File: config.mk
export PLATFORM = ihp-sg13g2
export DESIGN_NAME = muldiv_sequencer
export DESIGN_NICKNAME = d
export VERILOG_FILES = /design/src/rtl/mips_pkg.sv /design/src/rtl/twos_negate.sv /design/src/rtl/muldiv_sequencer.sv
export SDC_FILE = /design/constraint.sdc
export NUM_CORES = 1
export LEC_CHECK = 0
export BUFFER_PORTS_ARGS = -buffer_cell sg13g2_buf_2
export CORE_MARGIN = 20
export CORE_UTILIZATION = 43
export DETAILED_ROUTE_END_ITERATION = 12
export PLACE_DENSITY_LB_ADDON = 0.25
export SYNTH_ARGS = -nofsm -noshare
export SYNTH_HDL_FRONTEND = slang
export SYNTH_SLANG_ARGS = --single-unit
export TNS_END_PERCENT = 50
File: constraint.sdc
create_clock -name clk -period 1.5 [get_ports clk]
set_clock_uncertainty 0.2 [all_clocks]
set_input_delay 0.45 -clock clk [delete_from_list [all_inputs] [get_ports clk]]
set_output_delay 0.45 -clock clk [all_outputs]
set_load 0.05 [all_outputs]
File: src/rtl/mips_pkg.sv
// ---------------------------------------------------------------------------
// mips_pkg
// Shared definitions for the MIPS EX-stage helpers:
//   - ALU control codes driven onto the ALU's control input
//   - HI/LO multiply/divide operation encodings
//   - state encoding of the multiply/divide sequencer
// ---------------------------------------------------------------------------
package mips_pkg;

    localparam logic [3:0] ALU_AND = 4'd0;
    localparam logic [3:0] ALU_OR  = 4'd1;
    localparam logic [3:0] ALU_ADD = 4'd2;
    localparam logic [3:0] ALU_SUB = 4'd6;
    localparam logic [3:0] ALU_SLT = 4'd7;

    localparam logic [1:0] MD_MULTU = 2'b00;
    localparam logic [1:0] MD_MULT  = 2'b01;
    localparam logic [1:0] MD_DIVU  = 2'b10;
    localparam logic [1:0] MD_DIV   = 2'b11;

    typedef enum logic [2:0] {
        MD_IDLE = 3'd0,
        MD_SIGN = 3'd1,
        MD_ITER = 3'd2,
        MD_FIX  = 3'd3,
        MD_DONE = 3'd4
    } md_state_e;

    // Bit 1 of the op selects divide, bit 0 selects the signed variant.
    function automatic logic md_is_div(input logic [1:0] op);
        return op[1];
    endfunction

    function automatic logic md_is_signed(input logic [1:0] op);
        return op[0];
    endfunction

endpackage

File: src/rtl/twos_negate.sv
// ---------------------------------------------------------------------------
// twos_negate
// Combinational two's-complement negation, y = -a (mod 2^W).
// Ports:
//   a_i  in  W  value to negate
//   y_o  out W  negated value
// ---------------------------------------------------------------------------
module twos_negate #(
    parameter int W = 32
) (
    input  logic [W-1:0] a_i,
    output logic [W-1:0] y_o
);

    assign y_o = ~a_i + W'(1);

endmodule

File: src/rtl/muldiv_sequencer.sv
// ---------------------------------------------------------------------------
// muldiv_sequencer
// Multi-cycle MULT/MULTU/DIV/DIVU controller. Runs DATA_W shift-add
// (multiply) or shift-subtract (restoring divide) iterations through an
// externally instantiated ALU, then writes HI/LO.
// Ports:
//   clk         in   rising-edge clock
//   reset       in   synchronous active-high reset
//   start       in   launch request, sampled only in IDLE
//   op          in   2  00 MULTU, 01 MULT, 10 DIVU, 11 DIV
//   rsdata      in   DATA_W multiplicand / dividend
//   rtdata      in   DATA_W multiplier / divisor
//   busy        out  high in SIGN, ITER, FIX
//   done        out  one-cycle pulse, hi/lo valid
//   hi, lo      out  DATA_W result registers
//   alu_a       out  DATA_W ALU operand A
//   alu_b       out  DATA_W ALU operand B
//   alu_ctrl    out  4  ALU control (ADD/SUB)
//   alu_result  in   DATA_W result from the owned ALU
// ---------------------------------------------------------------------------
module muldiv_sequencer
    import mips_pkg::*;
#(
    parameter int DATA_W = 32
) (
    input  logic              clk,
    input  logic              reset,
    input  logic              start,
    input  logic [1:0]        op,
    input  logic [DATA_W-1:0] rsdata,
    input  logic [DATA_W-1:0] rtdata,
    output logic              busy,
    output logic              done,
    output logic [DATA_W-1:0] hi,
    output logic [DATA_W-1:0] lo,
    output logic [DATA_W-1:0] alu_a,
    output logic [DATA_W-1:0] alu_b,
    output logic [3:0]        alu_ctrl,
    input  logic [DATA_W-1:0] alu_result
);

    localparam int CNT_W = $clog2(DATA_W);
    localparam logic [CNT_W-1:0] CNT_LAST = CNT_W'(DATA_W - 1);

    md_state_e         state_q;
    logic [1:0]        op_q;
    logic [DATA_W-1:0] rs_q, rt_q;
    logic [DATA_W-1:0] opb_q;     // multiplicand (mult) or divisor (div)
    logic [DATA_W-1:0] acc_q;     // P_hi (mult) or remainder R (div)
    logic [DATA_W-1:0] sh_q;      // P_lo (mult) or quotient Q (div)
    logic [DATA_W-1:0] hi_q, lo_q;
    logic [CNT_W-1:0]  cnt_q;
    logic              negq_q, negr_q, div0_q;
    logic              busy_q, done_q;

    logic [DATA_W-1:0] acc_d, sh_d;
    logic [DATA_W-1:0] rem_shift;
    logic              carry, borrow;
    logic              op_signed, op_div;

    assign op_signed = md_is_signed(op_q);
    assign op_div    = md_is_div(op_q);

    // Absolute values of the latched operands, formed locally so the ALU
    // stays free for the iteration datapath.
    logic [DATA_W-1:0] opnd     [2];
    logic [DATA_W-1:0] opnd_neg [2];
    logic [DATA_W-1:0] opnd_abs [2];

    assign opnd[0] = rs_q;
    assign opnd[1] = rt_q;

    generate
        for (genvar gi = 0; gi < 2; gi++) begin : g_abs
            twos_negate #(.W(DATA_W)) u_neg (
                .a_i (opnd[gi]),
                .y_o (opnd_neg[gi])
            );
            assign opnd_abs[gi] = (op_signed && opnd[gi][DATA_W-1]) ? opnd_neg[gi] : opnd[gi];
        end
    endgenerate

    // Sign fix-up negators used in FIX.
    logic [2*DATA_W-1:0] prod_neg;
    logic [DATA_W-1:0]   rem_neg, quo_neg;

    twos_negate #(.W(2*DATA_W)) u_neg_prod (.a_i({acc_q, sh_q}), .y_o(prod_neg));
    twos_negate #(.W(DATA_W))   u_neg_rem  (.a_i(acc_q),         .y_o(rem_neg));
    twos_negate #(.W(DATA_W))   u_neg_quo  (.a_i(sh_q),          .y_o(quo_neg));

    // ALU drive and per-iteration next values. Outside ITER the ALU ports
    // sit at their idle values (ADD, 0, 0).
    assign rem_shift = {acc_q[DATA_W-2:0], sh_q[DATA_W-1]};

    always_comb begin
        alu_ctrl = ALU_ADD;
        alu_a    = '0;
        alu_b    = '0;
        if (state_q == MD_ITER) begin
            if (op_div) begin
                alu_ctrl = ALU_SUB;
                alu_a    = rem_shift;
                alu_b    = opb_q;
            end else begin
                alu_ctrl = ALU_ADD;
                alu_a    = acc_q;
                alu_b    = sh_q[0] ? opb_q : '0;
            end
        end
    end

    // Carry-out of a+b and borrow-out of a-b recovered from the MSBs only,
    // since the ALU exposes just the DATA_W-bit result.
    assign carry  = (alu_a[DATA_W-1] & alu_b[DATA_W-1])
                  | ((alu_a[DATA_W-1] | alu_b[DATA_W-1]) & ~alu_result[DATA_W-1]);
    assign borrow = (~alu_a[DATA_W-1] & alu_b[DATA_W-1])
                  | ((~alu_a[DATA_W-1] | alu_b[DATA_W-1]) & alu_result[DATA_W-1]);

    always_comb begin
        acc_d = acc_q;
        sh_d  = sh_q;
        if (op_div) begin
            // acc_q[MSB] is the bit shifted out of R'; when set, R' exceeds
            // the divisor regardless of the 32-bit borrow.
            if (acc_q[DATA_W-1] || !borrow) begin
                acc_d = alu_result;
                sh_d  = {sh_q[DATA_W-2:0], 1'b1};
            end else begin
                acc_d = rem_shift;
                sh_d  = {sh_q[DATA_W-2:0], 1'b0};
            end
        end else begin
            acc_d = {carry, alu_result[DATA_W-1:1]};
            sh_d  = {alu_result[0], sh_q[DATA_W-1:1]};
        end
    end

    always_ff @(posedge clk) begin
        if (reset) begin
            state_q <= MD_IDLE;
            op_q    <= MD_MULTU;
            rs_q    <= '0;
            rt_q    <= '0;
            opb_q   <= '0;
            acc_q   <= '0;
            sh_q    <= '0;
            hi_q    <= '0;
            lo_q    <= '0;
            cnt_q   <= '0;
            negq_q  <= 1'b0;
            negr_q  <= 1'b0;
            div0_q  <= 1'b0;
            busy_q  <= 1'b0;
            done_q  <= 1'b0;
        end else begin
            case (state_q)
                MD_IDLE: begin
                    done_q <= 1'b0;
                    if (start) begin
                        op_q    <= op;
                        rs_q    <= rsdata;
                        rt_q    <= rtdata;
                        busy_q  <= 1'b1;
                        state_q <= MD_SIGN;
                    end
                end
                MD_SIGN: begin
                    negq_q <= op_signed & (rs_q[DATA_W-1] ^ rt_q[DATA_W-1]);
                    negr_q <= op_signed & rs_q[DATA_W-1];
                    div0_q <= (rt_q == '0);
                    cnt_q  <= '0;
                    acc_q  <= '0;
                    if (op_div) begin
                        sh_q  <= opnd_abs[0];
                        opb_q <= opnd_abs[1];
                    end else begin
                        sh_q  <= opnd_abs[1];
                        opb_q <= opnd_abs[0];
                    end
                    state_q <= MD_ITER;
                end
                MD_ITER: begin
                    acc_q <= acc_d;
                    sh_q  <= sh_d;
                    cnt_q <= cnt_q + CNT_W'(1);
                    if (cnt_q == CNT_LAST) begin
                        state_q <= MD_FIX;
                    end
                end
                MD_FIX: begin
                    if (op_div) begin
                        hi_q <= negr_q ? rem_neg : acc_q;
                        // A zero divisor yields an all-ones quotient that
                        // must not be sign-corrected.
                        lo_q <= (negq_q && !div0_q) ? quo_neg : sh_q;
                    end else begin
                        {hi_q, lo_q} <= negq_q ? prod_neg : {acc_q, sh_q};
                    end
                    busy_q  <= 1'b0;
                    done_q  <= 1'b1;
                    state_q <= MD_DONE;
                end
                MD_DONE: begin
                    done_q  <= 1'b0;
                    state_q <= MD_IDLE;
                end
                default: begin
                    busy_q  <= 1'b0;
                    done_q  <= 1'b0;
                    state_q <= MD_IDLE;
                end
            endcase
        end
    end

    assign busy = busy_q;
    assign done = done_q;
    assign hi   = hi_q;
    assign lo   = lo_q;

endmodule
==> out/qor.csv, run 1 <==
stage;metric;value;unit
status;status;finished, violations left;
status;failed_checks;setup timing;
global_route;grt_pass1_wl;118000;um
worst_setup_path;reg2reg_to;acc_q[18];
power;total_power;17600;uW
clock_network;clkTransAtPathRegs;30;ps
final_layout;postLayoutCoreUtil;0.595;
floorplan;start_util;0.440;
worst_setup_path;arrival;1220;ps
placement;numPortBuffers;231;
floorplan;die_y;302;um
worst_setup_path;cp_num_buf_inv;3;
floorplan;boundaryPins;235;
worst_setup_path;critical_path.top_delay_family;simple AND/OR/NAND/NOR gates;
yosys;yosys.area_share.simple;0.273;
yosys;ys_types;38;
worst_setup_path;end_kind;output port;
final_layout;finalInstanceArea;0.0400;mm^2
global_route;grt_max_degree;9;
drt;post_drt_wl_per_cell;27.4;um
timing;setup_viol;194;
job;maxCapViolCount;0;
floorplan;taps;0;
worst_setup_path;worstSetupPathDepth;7;
global_route;grt_use_total;0.111;
worst_setup_path;cp_cell_sequence;nor2_2 > and2_1 > and2_2 > buf_8 > buf_2 > and2_2 > buf_8;
drt;vias_per_cell;5.87;
clock_network;cts_tree;built;
yosys;synth_xor_area_frac;0.0388;
drt;antenna_left;0;
worst_hold_path;worstHoldPathType;reg2reg;
clock_network;cts_buffers;39;
yosys;synth.avg_cell_area;14.2;um^2
placement;routabilityCongestion;0.533;
clock_network;h-tree-depth;3;
worst_setup_path;reg2reg_slack;-280;ps
worst_setup_path;cp_slowest_stage_delay;190;ps
worst_setup_path;cp-endpoint;alu_b[22];
placement;place_ws;-243;ps
timing;fmax;0.535;GHz
floorplan;row_count;68;
worst_setup_path;worstPathRequired;850;ps
yosys;synth_area_leaders;dfrbpq_1 40%, nand2_1 6.2%, a21oi_1 5.6%;
worst_setup_path;critical_path_class;reg2out;
final_layout;fill_cells;3620;
yosys;syn_area;0.0296;mm^2
placement;place_area;0.0364;mm^2
timing;tightest_slew;373;ps
worst_setup_path;path_max_fanout;8;
worst_hold_path;hp-start;lo[23];
timing;drv_fanout;0;
timing;slew_headroom;0.851;
drt;drc;0;
final_layout;post_layout_nonfiller_instances;2902;
timing;period_minus_slack;1870;ps
worst_setup_path;crit_path_start;state_q[0];
clock_network;cts-root-buf;buf_8;
final_layout;area_growth;35.4;%
yosys;synthFlopType;dfrbpq_1;
timing;rsz0062_at_grt;yes;
timing;drv_slew;0;
drt;routed_wl;79500;um
global_route;antenna_found_initial;0;
drt;drt_pass1_iterations;5;
yosys;yosys.area.top_type;dfrbpq_1;
clock_network;numClockSinks;239;
worst_setup_path;cp_slowest_cell;dfrbpq_2;
final_layout;nNetsFinal;3002;
clock_network;hold_buffers;0;
worst_setup_path;cp-start-kind;flip-flop;
timing;layout_setup_ws;-369;ps
yosys;yosysSeqAreaShare;0.396;
timing;hold_violations;0;
yosys;synth_top_cell_area_share;0.396;
worst_setup_path;reg2regPathDepth;12;
drt;num_vias;17000;
yosys;netlist_instances;2080;
drt;drtIter0Drc;1085;
final_layout;drive_above_1_share;0.230;
final_layout;final-seq-area;0.0117;mm^2
worst_setup_path;r2r-start;sh_q[0];
power;powerDensity;441;mW/mm^2
floorplan;core-area;0.0672;mm^2
global_route;grt_pass1_vias;17000;
placement;placed_cells;2822;
timing;min_period_over_period;1.25;
yosys;synth_comb_area_leader;simple AND/OR/NAND/NOR gates;
power;vdd_drop_max;20.1;mV
clock_network;clock_path_buffers;3;
power;p_leak;1.99;uW
placement;dp_hpwl;64900;um
yosys;synth_compound_area_frac;0.153;
final_layout;multi_input_area;0.0153;mm^2
floorplan;fp.dieW;302;um
floorplan;die_area;0.0913;mm^2
yosys;ys_seq_elements;239;
global_route;grt.overflow.total;0;
final_layout;antenna_cells;0;
yosys;synth_warnings;1;
clock_network;clk_latency;300;ps
yosys;yosys-mux-area-fraction;0.0356;
worst min path at each step:
stage                 to  slack [ps]  depth (start not counted)
6_report          lo[23]          80                          2
5_1_grt          rs_q[9]          80                          3
4_1_cts          rt_q[2]          80                          3
3_5_place_dp      lo[23]          80                          2
3_3_place_gp    opb_q[6]          80                          2
2_1_floorplan  opb_q[15]          60                          2
state kept, by name, indices dropped and copies added (netlist names):
| signal | count |
|---|---|
| cnt_q | 5 |
| hi | 32 |
| rs_q | 32 |
| div0_q | 1 |
| acc_q | 32 |
| opb_q | 32 |
| sh_q | 32 |
| state_q | 3 |
| negq_q | 1 |
| negr_q | 1 |
| busy | 1 |
| lo | 32 |
| rt_q | 32 |
| op_q | 2 |
| done | 1 |
worst register-to-register path, stage delays in order (launching register included):
cell      delay, ps
dfrbpq_2        190
buf_8            90
or2_1            90
buf_1            70
nand4_1         170
inv_2            70
buf_1            80
o21ai_1          70
a221oi_1        190
buf_4           180
buf_8           100
nand3_1          90
nand3_1          80
repair_timing:
action | CTS | global route
resized for setup | 199 | 77
pin swaps | 104 | 74
setup buffers | 40 | 17
setup endpoints to repair | 202 | 232
kinds of logic after synthesis:
logic type	count (synthesis)
other	2
muxes	58
and+or+nand+nor	899
buffers and inverters	338
AOI/OAI and AO/OA	465
xor gates and xnor gates	79
DFF	239
power breakdown:
| part | internal, uW | total [uW] | switching [uW] |
|---|---|---|---|
| Combinational | 1420 | 3100 | 1680 |
| Sequential | 8940 | 9060 | 114 |
| Clock | 3540 | 5490 | 1950 |
metrics by stage:
stage               hold WS [ps]  TNS [ps]
global route                77.4    -53890
detailed placement          79.5    -28310
finish                      83.2    -36230
CTS                         83.9    -36330
global placement            79.9    -22720
floorplan                   61.2     -8160
cell usage after synthesis (all sizes together) (8+ instances only):
library cell,n
a21o,15
a21oi,183
a221oi,13
a22oi,95
and2,84
and3,8
buf,315
dfrbpq,239
inv,23
mux2,58
nand2,255
nand2b,14
nand3,154
nand3b,30
nand4,20
nor2,143
nor2b,13
nor3,58
nor4,53
o21ai,159
or2,28
or3,20
or4,17
xnor2,53
xor2,26
routing by layer:
metal / global-route usage / wire length [um] / vias up
Metal1: - / - / 8730
Metal2: 0.258 / 39000 / 7768
Metal3: 0.188 / 37200 / 519
Metal4: 0.00400 / 3320 / 4
Metal5: 0 / 12 / -
final cells by class:
class,instances,share of cell area
timing repair buffer,855,0.236
multi-input combinational,1501,0.382
clock buffer,41,0.0416
clock inverter,1,0.000136
inverter,23,0.00363
sequential,239,0.293
tie,242,0.0439
cell usage in the layout (no fill, tap or decap), types with 33 or more instances in the layout:
| cell type | n |
|---|---|
| buf_2 | 269 |
| a21oi_1 | 164 |
| buf_8 | 129 |
| and2_2 | 33 |
| xnor2_1 | 53 |
| tiehi | 240 |
| mux2_1 | 58 |
| nand3_1 | 154 |
| buf_1 | 384 |
| buf_16 | 38 |
| nor3_1 | 48 |
| dfrbpq_1 | 227 |
| and2_1 | 51 |
| nand2_1 | 247 |
| nor2_2 | 39 |
| a22oi_1 | 95 |
| buf_4 | 76 |
| o21ai_1 | 159 |
| nor2_1 | 104 |
Power figures use the tool's default switching activity.
==> run 2, diff against run 1 <==
--- a/config.mk
+++ b/config.mk
@@ -10,6 +10,7 @@
 export CORE_UTILIZATION = 43
 export DETAILED_ROUTE_END_ITERATION = 12
 export PLACE_DENSITY_LB_ADDON = 0.25
+export RECOVER_POWER = 50
 export SYNTH_ARGS = -nofsm -noshare
 export SYNTH_HDL_FRONTEND = slang
 export SYNTH_SLANG_ARGS = --single-unit
==> run 2 against run 1 <==
Effect of this change: the run still ends with setup timing unresolved; utilization shrank 0.21 points; setup slack lost 0.98 ps; total power is essentially flat; clock-buffer cell count is the same; highest routed layer unchanged; die area is the same; sequential share of layout area grew 0.10 points; register-to-register slack is essentially flat; global-route usage is the same; cell count is the same; final area shrank 0.34%; flip-flop and latch count is the same.
==> out/qor.csv, run 2 (same netlist as run 1, synthesis figures left out) <==
stage;metric;value;unit
placement;placed_cells;2822;
worst_setup_path;end_kind;output port;
floorplan;taps;0;
worst_setup_path;critical_path_class;reg2out;
drt;drc;0;
worst_setup_path;cp_cell_sequence;nor2_2 > and2_1 > and2_2 > buf_8 > buf_2 > and2_2 > buf_8;
global_route;grt_pass1_vias;17000;
final_layout;nNetsFinal;3002;
final_layout;postLayoutCoreUtil;0.593;
drt;post_drt_wl_per_cell;27.4;um
final_layout;drive_above_1_share;0.209;
job;maxCapViolCount;0;
status;failed_checks;setup timing;
drt;drtIter0Drc;1121;
clock_network;cts_buffers;39;
drt;vias_per_cell;5.87;
drt;drt_pass1_iterations;5;
timing;drv_slew;0;
worst_setup_path;critical_path.top_delay_family;simple AND/OR/NAND/NOR gates;
timing;hold_violations;0;
floorplan;die_y;302;um
worst_hold_path;holdPathStages;2;
timing;setup_viol;212;
worst_setup_path;reg2reg_slack;-280;ps
floorplan;start_util;0.440;
worst_setup_path;cp-start-kind;flip-flop;
worst_setup_path;reg2reg_to;acc_q[18];
global_route;antenna_found_initial;0;
global_route;grt_max_degree;9;
timing;period_minus_slack;1870;ps
final_layout;finalInstanceArea;0.0399;mm^2
placement;numPortBuffers;231;
worst_setup_path;cp_num_buf_inv;3;
worst_setup_path;cp_slowest_stage_delay;190;ps
floorplan;row_count;68;
clock_network;cts-root-buf;buf_8;
timing;drv_fanout;0;
worst_hold_path;hp-start;lo[23];
power;vdd_drop_max;17.6;mV
clock_network;hold_buffers;0;
placement;place_area;0.0364;mm^2
floorplan;core-area;0.0672;mm^2
final_layout;mostFrequentLayoutCells;444 x buf_1, 247 x nand2_1, 240 x tiehi;
floorplan;fp.dieW;302;um
clock_network;clock_path_buffers;3;
global_route;grt.overflow.total;0;
placement;routabilityCongestion;0.533;
clock_network;numClockSinks;239;
worst_hold_path;min_to;lo[23];
floorplan;die_area;0.0913;mm^2
worst_setup_path;cp_slowest_cell;dfrbpq_2;
worst_setup_path;r2r-start;sh_q[0];
worst_setup_path;reg2regPathDepth;12;
final_layout;post_layout_nonfiller_instances;2902;
global_route;grt_use_total;0.111;
status;status;finished, violations left;
worst_setup_path;arrival;1220;ps
clock_network;h-tree-depth;3;
timing;min_period_over_period;1.25;
final_layout;antenna_cells;0;
worst_setup_path;worstPathRequired;850;ps
timing;tightest_slew;349;ps
final_layout;final_common_cell;buf_1;
clock_network;clk_latency;300;ps
timing;rsz0062_at_grt;yes;
timing;layout_setup_ws;-370;ps
worst_setup_path;path_max_fanout;8;
final_layout;area_growth;34.9;%
drt;routed_wl;79500;um
timing;fmax;0.535;GHz
worst_hold_path;worstHoldPathType;reg2reg;
power;p_leak;1.99;uW
power;powerDensity;442;mW/mm^2
drt;num_vias;17000;
drt;antenna_left;0;
clock_network;cts_tree;built;
clock_network;clkTransAtPathRegs;30;ps
global_route;grt_pass1_wl;118000;um
timing;slew_headroom;0.861;
placement;dp_hpwl;64900;um
floorplan;boundaryPins;235;
[run 2: changes by cell type in the layout (fill, tap and decap cells not counted)]
| cell | before | now |
|---|---|---|
| buf_1 | 384 | 444 |
| buf_2 | 269 | 211 |
| buf_8 | 129 | 127 |
[run 2: layout make-up]
type	instances	area (um^2)
Timing Repair Buffer	855	9300
Sequential cell	239	11700
Clock buffer	41	1660
Tie cell	242	1760
Multi-Input combinational cell	1501	15300
Fill cell	3642	27400
Clock inverter	1	5.44
Inverter	23	145
[run 2: timing repair]
| action | CTS | global route |
|---|---|---|
| setup endpoints to repair | 202 | 232 |
| pin swaps | 104 | 74 |
| setup buffers | 40 | 17 |
| gates resized for setup | 199 | 77 |
| cloned | 0 | 0 |
[run 2: metal layers]
layer	track usage	vias up	routed length, um
Metal1	-	8725	-
Metal3	0.188	543	37200
Metal2	0.258	7765	38800
Metal4	0.00400	10	3490
Metal5	0	-	71
[run 2: where the power goes]
group          internal, uW  switching (uW)
logic                  1410            1680
registers              8940             114
clock network          3540            1950
[run 2: worst max path at each step]
stage / endpoint / start / slack (ps) / cells after the start
finish: alu_b[22] / state_q[0] / -370 / 7
global route: alu_b[22] / state_q[0] / -470 / 7
CTS: alu_b[0] / state_q[2] / -400 / 7
detailed placement: hi[19] / sh_q[6] / -240 / 8
global placement: sh_q[0] / sh_q[0] / -220 / 9
floorplan: hi[8] / sh_q[0] / -120 / 11
[run 2: worst register-to-register path, delay by kind of cell (launching register included)]
family,cells,stage delay (ps)
buffers and inverters,6,570
and+or+nand+nor,4,420
AOI/OAI and AO/OA,2,270
DFF,1,190
[run 2: stage by stage]
step	hold WS [ps]	setup TNS, ps	power [uW]	setup WS, ps
6_report	83.0	-36920	17600	-370
5_1_grt	77.4	-58450	18200	-473
4_1_cts	83.9	-36330	17500	-401
3_5_place_dp	79.5	-28310	11800	-243
3_3_place_gp	79.9	-22720	11800	-223
2_1_floorplan	61.2	-8160	10900	-123
